--- src/rtl/result_argmax.sv ---
// Argmax over one inference's class scores, buffered then scanned.
// Optional feature: RESULT_STREAM_EN streams buffer entries during the scan.
module result_argmax #(
    parameter int DATA_W    = 16,
    parameter int NUM_CLASS = 10
) (
    input  logic              clk,
    input  logic              reset,
    input  logic              chip_en,
    input  logic              result_write_en,
    input  logic              result_read_en,
    input  logic [DATA_W-1:0] score_in,
    output logic [3:0]        class_idx,
    output logic [DATA_W-1:0] max_score,
    output logic              class_valid,
    output logic              ovf_err,
    output logic              abort_err,
    output logic [DATA_W-1:0] score_out,
    output logic              score_out_valid
);

    localparam int CW = $clog2(NUM_CLASS + 1);
    localparam int IW = $clog2(NUM_CLASS);
    localparam logic [CW-1:0] NC  = CW'(NUM_CLASS);
    localparam logic [CW-1:0] ONE = CW'(1);

    typedef enum logic [2:0] {
        IDLE,
        CAPTURE,
        WAIT,
        SCAN,
        DONE
    } state_t;

    state_t state;

    logic [CW-1:0] wr_cnt;
    logic [CW-1:0] rd_idx;

    logic signed [DATA_W-1:0] score_buf [NUM_CLASS];
    logic signed [DATA_W-1:0] best;
    logic signed [DATA_W-1:0] cand;
    logic signed [DATA_W-1:0] win_score;
    logic [3:0]               best_idx;
    logic [3:0]               win_idx;

    logic          wr_en;
    logic [IW-1:0] wr_addr;

    // Strictly-greater replacement keeps the lowest index on ties
    always_comb begin
        cand      = score_buf[rd_idx[IW-1:0]];
        win_score = best;
        win_idx   = best_idx;
        if (cand > best) begin
            win_score = cand;
            win_idx   = 4'(rd_idx);
        end
    end

    always_comb begin
        wr_en   = 1'b0;
        wr_addr = '0;
        if (chip_en && result_write_en) begin
            if (state == IDLE) begin
                wr_en = 1'b1;
            end else if (state == CAPTURE && wr_cnt < NC) begin
                wr_en   = 1'b1;
                wr_addr = wr_cnt[IW-1:0];
            end
        end
    end

    // Buffer contents are don't-care after reset, so no reset here
    always_ff @(posedge clk) begin
        if (wr_en) begin
            score_buf[wr_addr] <= score_in;
        end
    end

    always_ff @(posedge clk or negedge reset) begin
        if (!reset) begin
            state       <= IDLE;
            wr_cnt      <= '0;
            rd_idx      <= '0;
            best        <= '0;
            best_idx    <= '0;
            class_idx   <= '0;
            max_score   <= '0;
            class_valid <= 1'b0;
            ovf_err     <= 1'b0;
            abort_err   <= 1'b0;
        end else if (!chip_en) begin
            state       <= IDLE;
            wr_cnt      <= '0;
            rd_idx      <= '0;
            class_valid <= 1'b0;
            ovf_err     <= 1'b0;
            abort_err   <= 1'b0;
        end else begin
            class_valid <= 1'b0;
            unique case (state)
                IDLE: begin
                    if (result_write_en) begin
                        wr_cnt <= ONE;
                        state  <= CAPTURE;
                    end
                end
                CAPTURE: begin
                    if (result_write_en) begin
                        if (wr_cnt < NC) wr_cnt <= wr_cnt + ONE;
                        else             ovf_err <= 1'b1;
                    end else begin
                        state <= WAIT;
                    end
                end
                WAIT: begin
                    if (result_read_en) begin
                        best     <= score_buf[0];
                        best_idx <= '0;
                        rd_idx   <= ONE;
                        if (wr_cnt == ONE) begin
                            state       <= DONE;
                            class_idx   <= '0;
                            max_score   <= score_buf[0];
                            class_valid <= 1'b1;
                        end else begin
                            state <= SCAN;
                        end
                    end
                end
                SCAN: begin
                    if (result_read_en) begin
                        best     <= win_score;
                        best_idx <= win_idx;
                        if (rd_idx == wr_cnt - ONE) begin
                            state       <= DONE;
                            class_idx   <= win_idx;
                            max_score   <= win_score;
                            class_valid <= 1'b1;
                        end else begin
                            rd_idx <= rd_idx + ONE;
                        end
                    end else begin
                        abort_err <= 1'b1;
                        state     <= IDLE;
                    end
                end
                DONE: state <= IDLE;
                default: state <= IDLE;
            endcase
        end
    end

`ifdef RESULT_STREAM_EN
    // Each edge emits the entry it consumes, so the stream lags by one
    always_ff @(posedge clk or negedge reset) begin
        if (!reset) begin
            score_out       <= '0;
            score_out_valid <= 1'b0;
        end else if (chip_en && result_read_en && state == WAIT) begin
            score_out       <= score_buf[0];
            score_out_valid <= 1'b1;
        end else if (chip_en && result_read_en && state == SCAN) begin
            score_out       <= cand;
            score_out_valid <= 1'b1;
        end else begin
            score_out       <= '0;
            score_out_valid <= 1'b0;
        end
    end
`else
    assign score_out       = '0;
    assign score_out_valid = 1'b0;
`endif

endmodule

--- config.mk ---
export PLATFORM = asap7
export DESIGN_NAME = result_argmax
export DESIGN_NICKNAME = d
export VERILOG_FILES = /design/src/rtl/result_argmax.sv
export SDC_FILE = /design/constraint.sdc
export NUM_CORES = 1
export LEC_CHECK = 0
export BUFFER_PORTS_ARGS = -buffer_cell BUFx2_ASAP7_75t_R
export CORE_AREA = 1 1 17.2 17.4
export CORNER = WC
export CTS_CLUSTER_DIAMETER = 50
export CTS_CLUSTER_SIZE = 24
export DETAILED_ROUTE_END_ITERATION = 7
export DIE_AREA = 0 0 18.2 18.4
export PLACE_DENSITY = 0.9
export SYNTH_ARGS = -nofsm -noshare
export SYNTH_HDL_FRONTEND = slang
export SYNTH_SLANG_ARGS = --single-unit
export TNS_END_PERCENT = 100
--- constraint.sdc ---
# times in ps, capacitances in fF
create_clock -name clk -period 2120 [get_ports clk]
set_clock_uncertainty 20 [all_clocks]
set_input_delay 212 -clock clk [delete_from_list [all_inputs] [get_ports clk]]
set_output_delay 212 -clock clk [all_outputs]
set_load 2 [all_outputs]
==> results of run 1 <==
==> final cells by class <==
| class | instances | area, um2 | share of cell area |
|---|---|---|---|
| clock buffer | 19 | 2.537 | 0.01530 |
| sequential | 214 | 67.13 | 0.4049 |
| tap | 120 | 3.499 | 0.02111 |
| tie | 71 | 3.106 | 0.01873 |
| multi-input combinational | 805 | 82.32 | 0.4965 |
| timing repair buffer | 59 | 4.359 | 0.02629 |
| inverter | 64 | 2.843 | 0.01715 |
==> cell families (layout without fill, tap and decap cells) <==
group,count (synthesis),after routing
flops,214,214
compound gates,422,422
fa+ha+maj,4,4
simple gates,367,367
buf+inv,189,142
xor+xnor,12,12
other cells,2,71
==> sequential cells by signal (all words and copies together) (netlist names), 3 cells and up <==
| name | flops |
|---|---|
| max_score | 16 |
| rd_idx | 4 |
| best_idx | 4 |
| class_idx | 4 |
| wr_cnt | 4 |
| score_buf | 160 |
| best | 16 |
| state | 3 |
==> cells in the final DEF, fill, tap and decap left out, types with 10 or more instances in the layout <==
master       count
OR3x1           21
BUFx8           10
NOR2x1         100
AO21x1         159
NAND2x1        125
AO221x1         10
INVx1           62
TIELOx1         17
TIEHIx1         54
OA22x2          23
AND2x2          78
AO22x1          10
AND4x1          10
DFFASRHQNx1     54
AOI221x1        18
BUFx2           62
OA21x2         101
OA211x2         22
AND3x1          16
DFFHQNx1       160
OAI21x1         41
==> power groups by stage <==
stage               clock network (mW)  logic, mW  registers [mW]
CTS                             0.0447      0.118           0.130
floorplan                            0      0.115           0.129
global route                    0.0472      0.123           0.131
finish                          0.0447      0.118           0.131
detailed placement                   0      0.117           0.134
global placement                     0      0.116           0.133
==> critical path: stages, from the launching register on <==
cell	delay [ps]
DFFASRHQNx1	123
INVx3	87
BUFx2	132
AO21x1	55
AO222x2	38
OAI22x1	31
XOR2x2	65
AND4x2	59
AND4x1	49
MAJx2	99
OR2x2	133
AOI221x1	63
OA22x2	53
==> through the flow <==
stage / hold WS [ps] / setup WS, ps / std cells
floorplan: 62.34 / 1371 / 1279
global placement: 64.98 / 1122 / 1333
detailed placement: 65.46 / 1112 / 1333
CTS: 64.82 / 1105 / 1352
global route: 67.40 / 1063 / 1352
finish: 64.47 / 1090 / 1352
==> path summary, 6_finish.rpt <==
| kind | depth (start not counted) | start | endpoint | slack, ps |
|---|---|---|---|---|
| max reg2reg | 12 | rd_idx[0] | max_score[5] | 1090 |
| min | 1 | best_idx[0] | best_idx[0] | 64 |
| min in group asynchronous | 1 | reset | class_idx[2] | 102 |
| min reg2reg | 1 | best_idx[0] | best_idx[0] | 64 |
| max | 12 | rd_idx[0] | max_score[5] | 1090 |
| max in group asynchronous | 1 | reset | best[9] | 1909 |
==> per-layer routing <==
metal	wire length, um	share of wire	up-vias	GRT usage
M1	-	-	4083	-
M2	1181	0.39	5861	0.2969
M3	1450	0.47	748	0.2125
M4	385	0.13	57	0.01811
M5	47	0.015	0	0.01315
M6	0	0	0	0
M7	0	0	-	0
==> flow_metrics.tcl, run 1 <==
set metrics [dict create \
    status "completed" \
    netlist_instances 1210 \
    drc 0 \
    grt_pass1_vias 9573 \
    core_um2 261.6 \
    switchingPower_mw 0.1040 \
    die_x_um 18.20 \
    max-slew-margin-rel 0.1590 \
    vias 10750 \
    power_frac_clock 0.152 \
    cp.arrival_ps 1130 \
    grt_max_degree 62 \
    layout.filler_cells 1322 \
    post_dp_cell_area_um2 163.3 \
    internal_power_mw 0.1874 \
    irDropWorstVdd_mv 1.111 \
    place_hpwl_um 2067 \
    crit_path_max_fanout 38 \
    seqPwrFrac 0.445 \
    min_period_ps 1030 \
    cp-end-kind "register" \
    crit_type "reg -> reg" \
    cts_max_path_buffers 3 \
    p_comb_frac 0.403 \
    synth-compound-area-share 0.2910 \
    routed_wl_um 3064 \
    synthArstFlopShare 0.2523 \
    routedWlPerCell_um 2.266 \
    setup_viol 0 \
    dr.pass1.iters 4 \
    hold_viol_final 0 \
    synth_area_leaders "DFFHQNx1, DFFASRHQNx1, AO21x1" \
    switching_share 0.3546 \
    area_growth_pct 2.092 \
    crit_path_start_kind "register" \
    cts_made_buffers 12 \
    tightest_slew_ps 269.1 \
    clkLatencyLatePin_ps 129 \
    p_leak_nw 1929 \
    fmax_mhz 971.2 \
    yosys_register_bits 214 \
    htreeDepth 1 \
    synth_comb_area_leader "compound AO/OA/AOI/OAI gates" \
    cts_setup_buffers 0 \
    die_y_um 18.40 \
    port_buffers 43 \
    ctsHoldBuffers 0 \
    die_area_um2 334.9 \
    first_iter_violations 338 \
    gp_congestion 0.5724 \
    synth_xor_area_frac 0.01185 \
    grt-ovfl-total 0 \
    yosys_warnings 1 \
    synth_cell_types 44 \
    final_area_um2 165.8 \
    slew_violations 0 \
    synth_common_cells "DFFHQNx1, AO21x1, NAND2x1, BUFx2, OA21x2" \
    grt_pass1_wl_um 4883 \
    antenna_cells 0 \
    drv_cap 0 \
    cts.repair.resized 0 \
    cts_root_buffer "BUFx4" \
    row_count 60 \
    p_total_mw 0.2934 \
    synth_flop_cell "DFFHQNx1" \
    route.antenna.remaining_nets 0 \
    drive_gt1_frac 0.2760 \
    tns_ps 0 \
    ios 61 \
    power_per_cell_area_nw_per_um2 1770 \
    synth.most_common_cell "DFFHQNx1" \
    fin_nets 1248 \
    worst_ep_required_time_ps 2221 \
    synthSimpleGateAreaFrac 0.2008 \
    cts.sinks 214 \
    initial_utilization 0.6208 \
    vias_per_cell 7.950 \
    seq_area_frac_synth 0.4134 \
    hp-class "reg -> reg" \
    rsz0062_at_grt "false" \
    synth_area_um2 162.4 \
    gr-usage-all-layers 0.1101 \
    syn_avg_cell_area_um2 0.1342 \
    finalCritPeriodShare 0.4857 \
    cts_tree "done" \
    yosys.area_share.adder 0.003232 \
    clkTransAtPathRegs_ps 38 \
    yosysTopAreaCell "DFFHQNx1" \
    post-route-util 0.6338 \
    synth_top_area_share 0.2873 \
]
No activity file was read; power rests on OpenSTA's default activity.
==> run 2, diff against run 1 <==
CORE_AREA = 1 1 18.2 18.4   (was 1 1 17.2 17.4)
DIE_AREA = 0 0 19.2 19.4   (was 0 0 18.2 18.4)
PLACE_DENSITY = 0.85   (was 0.9)
clock period = 930 ps   (was 2120 ps; I/O delays follow)
==> run 2 against run 1 <==
  * Wire length rose by 2.3%
  * Global-route usage is 0.94 points lower
  * Clock power rose by 130%
  * Total power increased by 130%
  * Die area rose by 11%
  * Count of clock-buffer cells in the layout is 1 lower
  * Combinational power grew 130%
  * Sequential share of layout area shrank 0.60 points
  * Critical path depth stayed put
  * Register-to-register slack lost 1000 ps
  * Hold slack got worse by 58 ps
  * Final cell count rose by 2.6%
==> flow_metrics.tcl, run 2 (synthesis gave the netlist of run 1 again) <==
set metrics [dict create \
    clkLatencyLatePin_ps 134 \
    power_per_cell_area_nw_per_um2 3969 \
    max-slew-margin-rel 0.1316 \
    vias_per_cell 7.866 \
    crit_chain "BUFx5 > AND2x2 > AO21x1 > AO222x2 > OAI22x1 > OR2x2 > AND5x1 > AO22x1 > AOI221x1 > OR2x4 > AOI221x1 > OA21x2" \
    port_buffers 43 \
    post-route-util 0.5671 \
    grt_max_degree 53 \
    final_common_cell "DFFHQNx1" \
    worst_ep_required_time_ps 1008 \
    die_x_um 19.20 \
    gp_congestion 0.5461 \
    critPathMaxStageDelay_ps 118 \
    gr-usage-all-layers 0.1007 \
    cp.arrival_ps 960 \
    grt_pass1_wl_um 4995 \
    dr.pass1.iters 4 \
    fmax_mhz 1135 \
    timing.hold.ws_ps 5.994 \
    hold_viol_final 0 \
    reg_top3 "score_buf x160, best x16, max_score x16" \
    irDropWorstVdd_mv 1.528 \
    ff_latch_area_um2 67.13 \
    row_count 64 \
    grt-ovfl-total 0 \
    htreeDepth 1 \
    cts_root_buffer "BUFx4" \
    cpMaxStageDelayCell "DFFASRHQNx1" \
    final_cell_mix "DFFHQNx1, AO21x1, NAND2x1" \
    crit_path_max_fanout 49 \
    crit_path_start_kind "register" \
    drc 0 \
    tns_ps 0 \
    cts_made_buffers 12 \
    core_um2 296.7 \
    status "completed" \
    rsz0062_at_grt "false" \
    crit_family "compound AO/OA/AOI/OAI gates" \
    layout.filler_cells 1475 \
    crit_buf_inv 1 \
    routedWlPerCell_um 2.259 \
    crit_type "reg -> reg" \
    initial_utilization 0.5473 \
    drv_cap 0 \
    cts_max_path_buffers 3 \
    fin_nets 1276 \
    multi_input_area_um2 82.35 \
    grt_pass1_vias 9683 \
    min_period_ps 881.4 \
    cts.sinks 214 \
    slew_violations 0 \
    routed_wl_um 3133 \
    crit_top_cell "AOI221x1" \
    largest_reg_flops 160 \
    hp-class "in -> reg" \
    finalCritPeriodShare 0.9478 \
    first_iter_violations 295 \
    antenna_cells 0 \
    regMostFlops "score_buf" \
    drive_gt1_frac 0.2915 \
    place_hpwl_um 2131 \
    vias 10910 \
    setup_viol 0 \
    die_y_um 19.40 \
    route.antenna.remaining_nets 0 \
    ios 61 \
    cts_tree "done" \
    die_area_um2 372.5 \
    area_growth_pct 3.627 \
    cp-end-kind "register" \
    clkTransAtPathRegs_ps 40 \
    tightest_slew_ps 277.9 \
    p_leak_nw 1977 \
]
run 2: final timing paths:
| path | start | to | slack, ps | depth (start not counted) |
|---|---|---|---|---|
| hold / removal | result_read_en | abort_err | 6 | 4 |
| max in group asynchronous | reset | best_idx[2] | 812 | 3 |
| setup reg to reg | rd_idx[0] | best[8] | 49 | 12 |
| setup / recovery | rd_idx[0] | best[8] | 49 | 12 |
| min in group asynchronous | reset | best[1] | 18 | 3 |
| hold reg to reg | best_idx[2] | best_idx[2] | 65 | 1 |
run 2: cell type report:
class                   count  area share
clock buffers              18     0.01464
inverters                  64     0.01689
multi-input cells         805      0.4893
flip-flops and latches    214      0.3989
well taps                 128     0.02218
tie cells                  71     0.01845
repair buffers             87     0.03959
run 2: power by group:
part | switching (mW) | total [mW] | internal (mW)
Combinational | 0.137 | 0.270 | 0.132
Clock | 0.0633 | 0.101 | 0.0381
Sequential | 0.0369 | 0.296 | 0.258
run 2: tightest hold or removal path, stage by stage:
cell	delay [ps]
BUFx2	19
BUFx2	29
OA21x2	32
NOR2x1	12
run 2: metrics by stage:
step	instance area [um2]	power, mW	cells	setup WS (ps)
2_1_floorplan	165.4	0.5536	1279	181.1
3_3_place_gp	164.3	0.5672	1349	57.72
3_5_place_dp	164.3	0.5704	1349	43.51
4_1_cts	168.3	0.6653	1387	32.96
5_1_grt	168.3	0.6878	1387	29.79
6_report	168.3	0.6679	1387	48.58
run 2: layer usage:
layer / up-vias / routed length (um) / GRT usage
M1: 4138 / - / -
M2: 6001 / 1225 / 0.2603
M3: 721 / 1489 / 0.1965
M4: 50 / 376 / 0.02146
M5: 0 / 42 / 0.01298
M6: 0 / 0 / 0
M7: - / 0 / 0
run 2: timing repair:
action,in CTS,in global routing
resized for setup,0,1
hold buffers,20,0
setup buffers,0,0
hold endpoints to repair,155,0
endpoints found under the setup margin,0,4
==> run 3, diff against run 2 <==
CORE_AREA = 3 3 20.2 20.4   (was 1 1 18.2 18.4)
DIE_AREA = 0 0 23.2 23.4   (was 0 0 19.2 19.4)
GPL_ROUTABILITY_DRIVEN = 0   (was default)
==> run 3 against run 2 <==
  * Non-clock buffer count down 2
  * Clock power about the same
  * Count of clock-buffer cells in the layout up 1
  * Critical path depth unchanged
  * Fmax down 2.0%
  * Utilization up 0.88 points
  * Largest power group unchanged
  * Global-route usage down 3.2 points
  * Wire length up 2.8%
==> flow_metrics.tcl, run 3 (synthesis gave the netlist of run 1 again) <==
set metrics [dict create \
    status "completed" \
    cts.sinks 214 \
    crit_start "rd_idx[0]" \
    die_y_um 23.40 \
    grt_pass1_wl_um 5060 \
    place_hpwl_um 2261 \
    finalCritPeriodShare 0.9667 \
    drive_gt1_frac 0.2909 \
    crit_type "reg -> reg" \
    final_cell_count_no_fill 1384 \
    worst_ep_required_time_ps 1031 \
    final_common_cell "DFFHQNx1" \
    cts_root_buffer "BUFx4" \
    cts.repair.resized 0 \
    cts_tree "done" \
    final_cell_mix "DFFHQNx1, AO21x1, NAND2x1" \
    power_per_cell_area_nw_per_um2 3974 \
    cts_setup_buffers 0 \
    p_leak_nw 1978 \
    core_um2 292.1 \
    htreeDepth 1 \
    die_area_um2 542.9 \
    dr.pass1.iters 4 \
    first_iter_violations 271 \
    p_comb_frac 0.405 \
    area_growth_pct 3.582 \
    routed_wl_um 3221 \
    setup_viol 0 \
    post-place-cells 1345 \
    clkLatencyLatePin_ps 128 \
    vias_per_cell 7.882 \
    hold_viol_final 0 \
    routedWlPerCell_um 2.327 \
    ctsHoldBuffers 19 \
    dr_wl_m3_um 1472 \
    power_frac_clock 0.152 \
    route.antenna.remaining_nets 0 \
    switching_share 0.3554 \
    grt_max_degree 66 \
    port_buffers 43 \
    antenna_cells 0 \
    tightest_slew_ps 281.4 \
    internal_power_mw 0.4289 \
    crit_path_max_fanout 65 \
    initial_utilization 0.5560 \
    irDropWorstVdd_mv 1.495 \
    drv_cap 0 \
    fin_nets 1274 \
    vias 10910 \
    r2r-start "rd_idx[0]" \
    top_layer_used "M5" \
    seqPwrFrac 0.443 \
    largest_reg_flops 160 \
    grt-ovfl-total 0 \
    drc 0 \
    layout.filler_cells 1457 \
    clkTransAtPathRegs_ps 39 \
    max-slew-margin-rel 0.1207 \
    cts_made_buffers 12 \
    min_period_ps 899.0 \
    cts_max_path_buffers 3 \
    regMostFlops "score_buf" \
    cp.arrival_ps 1000 \
    grt_pass1_vias 9407 \
    gr-usage-all-layers 0.06914 \
    worst-r2r-cell-count 12 \
    rsz0062_at_grt "false" \
    fmax_mhz 1112 \
    route.m4.wl_um 400 \
    ios 61 \
    row_count 63 \
    hp-class "in -> async" \
    die_x_um 23.20 \
    cp-end-kind "register" \
    fin_ws_ps 31.01 \
    wirelength_m2_um 1300 \
    slew_violations 0 \
    crit_path_start_kind "register" \
    reg_top3 "score_buf x160, best x16, max_score x16" \
    tns_ps 0 \
    timing.reg2reg.setup_slack_ps 31 \
    place_ws_ps 46.30 \
    switchingPower_mw 0.2376 \
]
[run 3: changes by cell type in the layout (fill, tap and decap cells not counted)]
cell / before / now
OR2x2: 4 / 5
BUFx3: 7 / 6
BUFx2: 79 / 78
BUFx5: 5 / 4
OR2x4: 1 / 0
BUFx6f: 0 / 2
[run 3: power groups by stage]
stage          Combinational [mW]  Clock (mW)  Sequential [mW]
2_1_floorplan               0.259           0            0.294
3_5_place_dp                0.269           0            0.304
3_3_place_gp                0.267           0            0.303
6_report                    0.271       0.101            0.296
4_1_cts                     0.271       0.102            0.296
5_1_grt                     0.284       0.108            0.298
[run 3: routing by layer]
layer | global-route usage | vias up
M7 | 0 | -
M6 | 0 | 0
M5 | 0.009019 | 0
M4 | 0.01679 | 50
M3 | 0.1299 | 743
M2 | 0.1801 | 5981
M1 | - | 4135
[run 3: critical path, stage by stage, from the launching register on]
cell,delay (ps)
DFFASRHQNx1,120
BUFx6f,69
AND2x2,58
AO21x1,33
AO222x2,69
OAI22x1,46
OR2x2,48
AND5x1,64
AND4x1,51
MAJx2,62
OR2x2,115
AOI221x1,65
OA22x2,55
[run 3: layout make-up]
cell class              instances  area (um2)  share of cell area
flip-flops and latches        214       67.13              0.3991
inverters                      64       2.843             0.01690
repair buffers                 85       6.605             0.03927
well taps                     126       3.674             0.02184
multi-input cells             805       82.32              0.4894
tie cells                      71       3.106             0.01846
clock buffers                  19       2.537             0.01508
[run 3: final timing paths]
| check | to |
|---|---|
| setup reg to reg | max_score[0] |
| min in group clk | abort_err |
| hold reg to reg | best_idx[3] |
| setup / recovery | max_score[0] |
| max in group asynchronous | max_score[10] |
| hold / removal | class_idx[3] |
[run 3: metrics by stage]
step	power (mW)	area, um2	util	hold slack (ps)
after detailed placement	0.5729	164.2	0.5622	66.22
after CTS	0.6682	168.1	0.5756	0.1939
final	0.6685	168.2	0.5759	3.467
after global routing	0.6904	168.2	0.5759	3.412
after global placement	0.5696	164.2	0.5622	65.20
after floorplan	0.5536	165.4	-	44.75
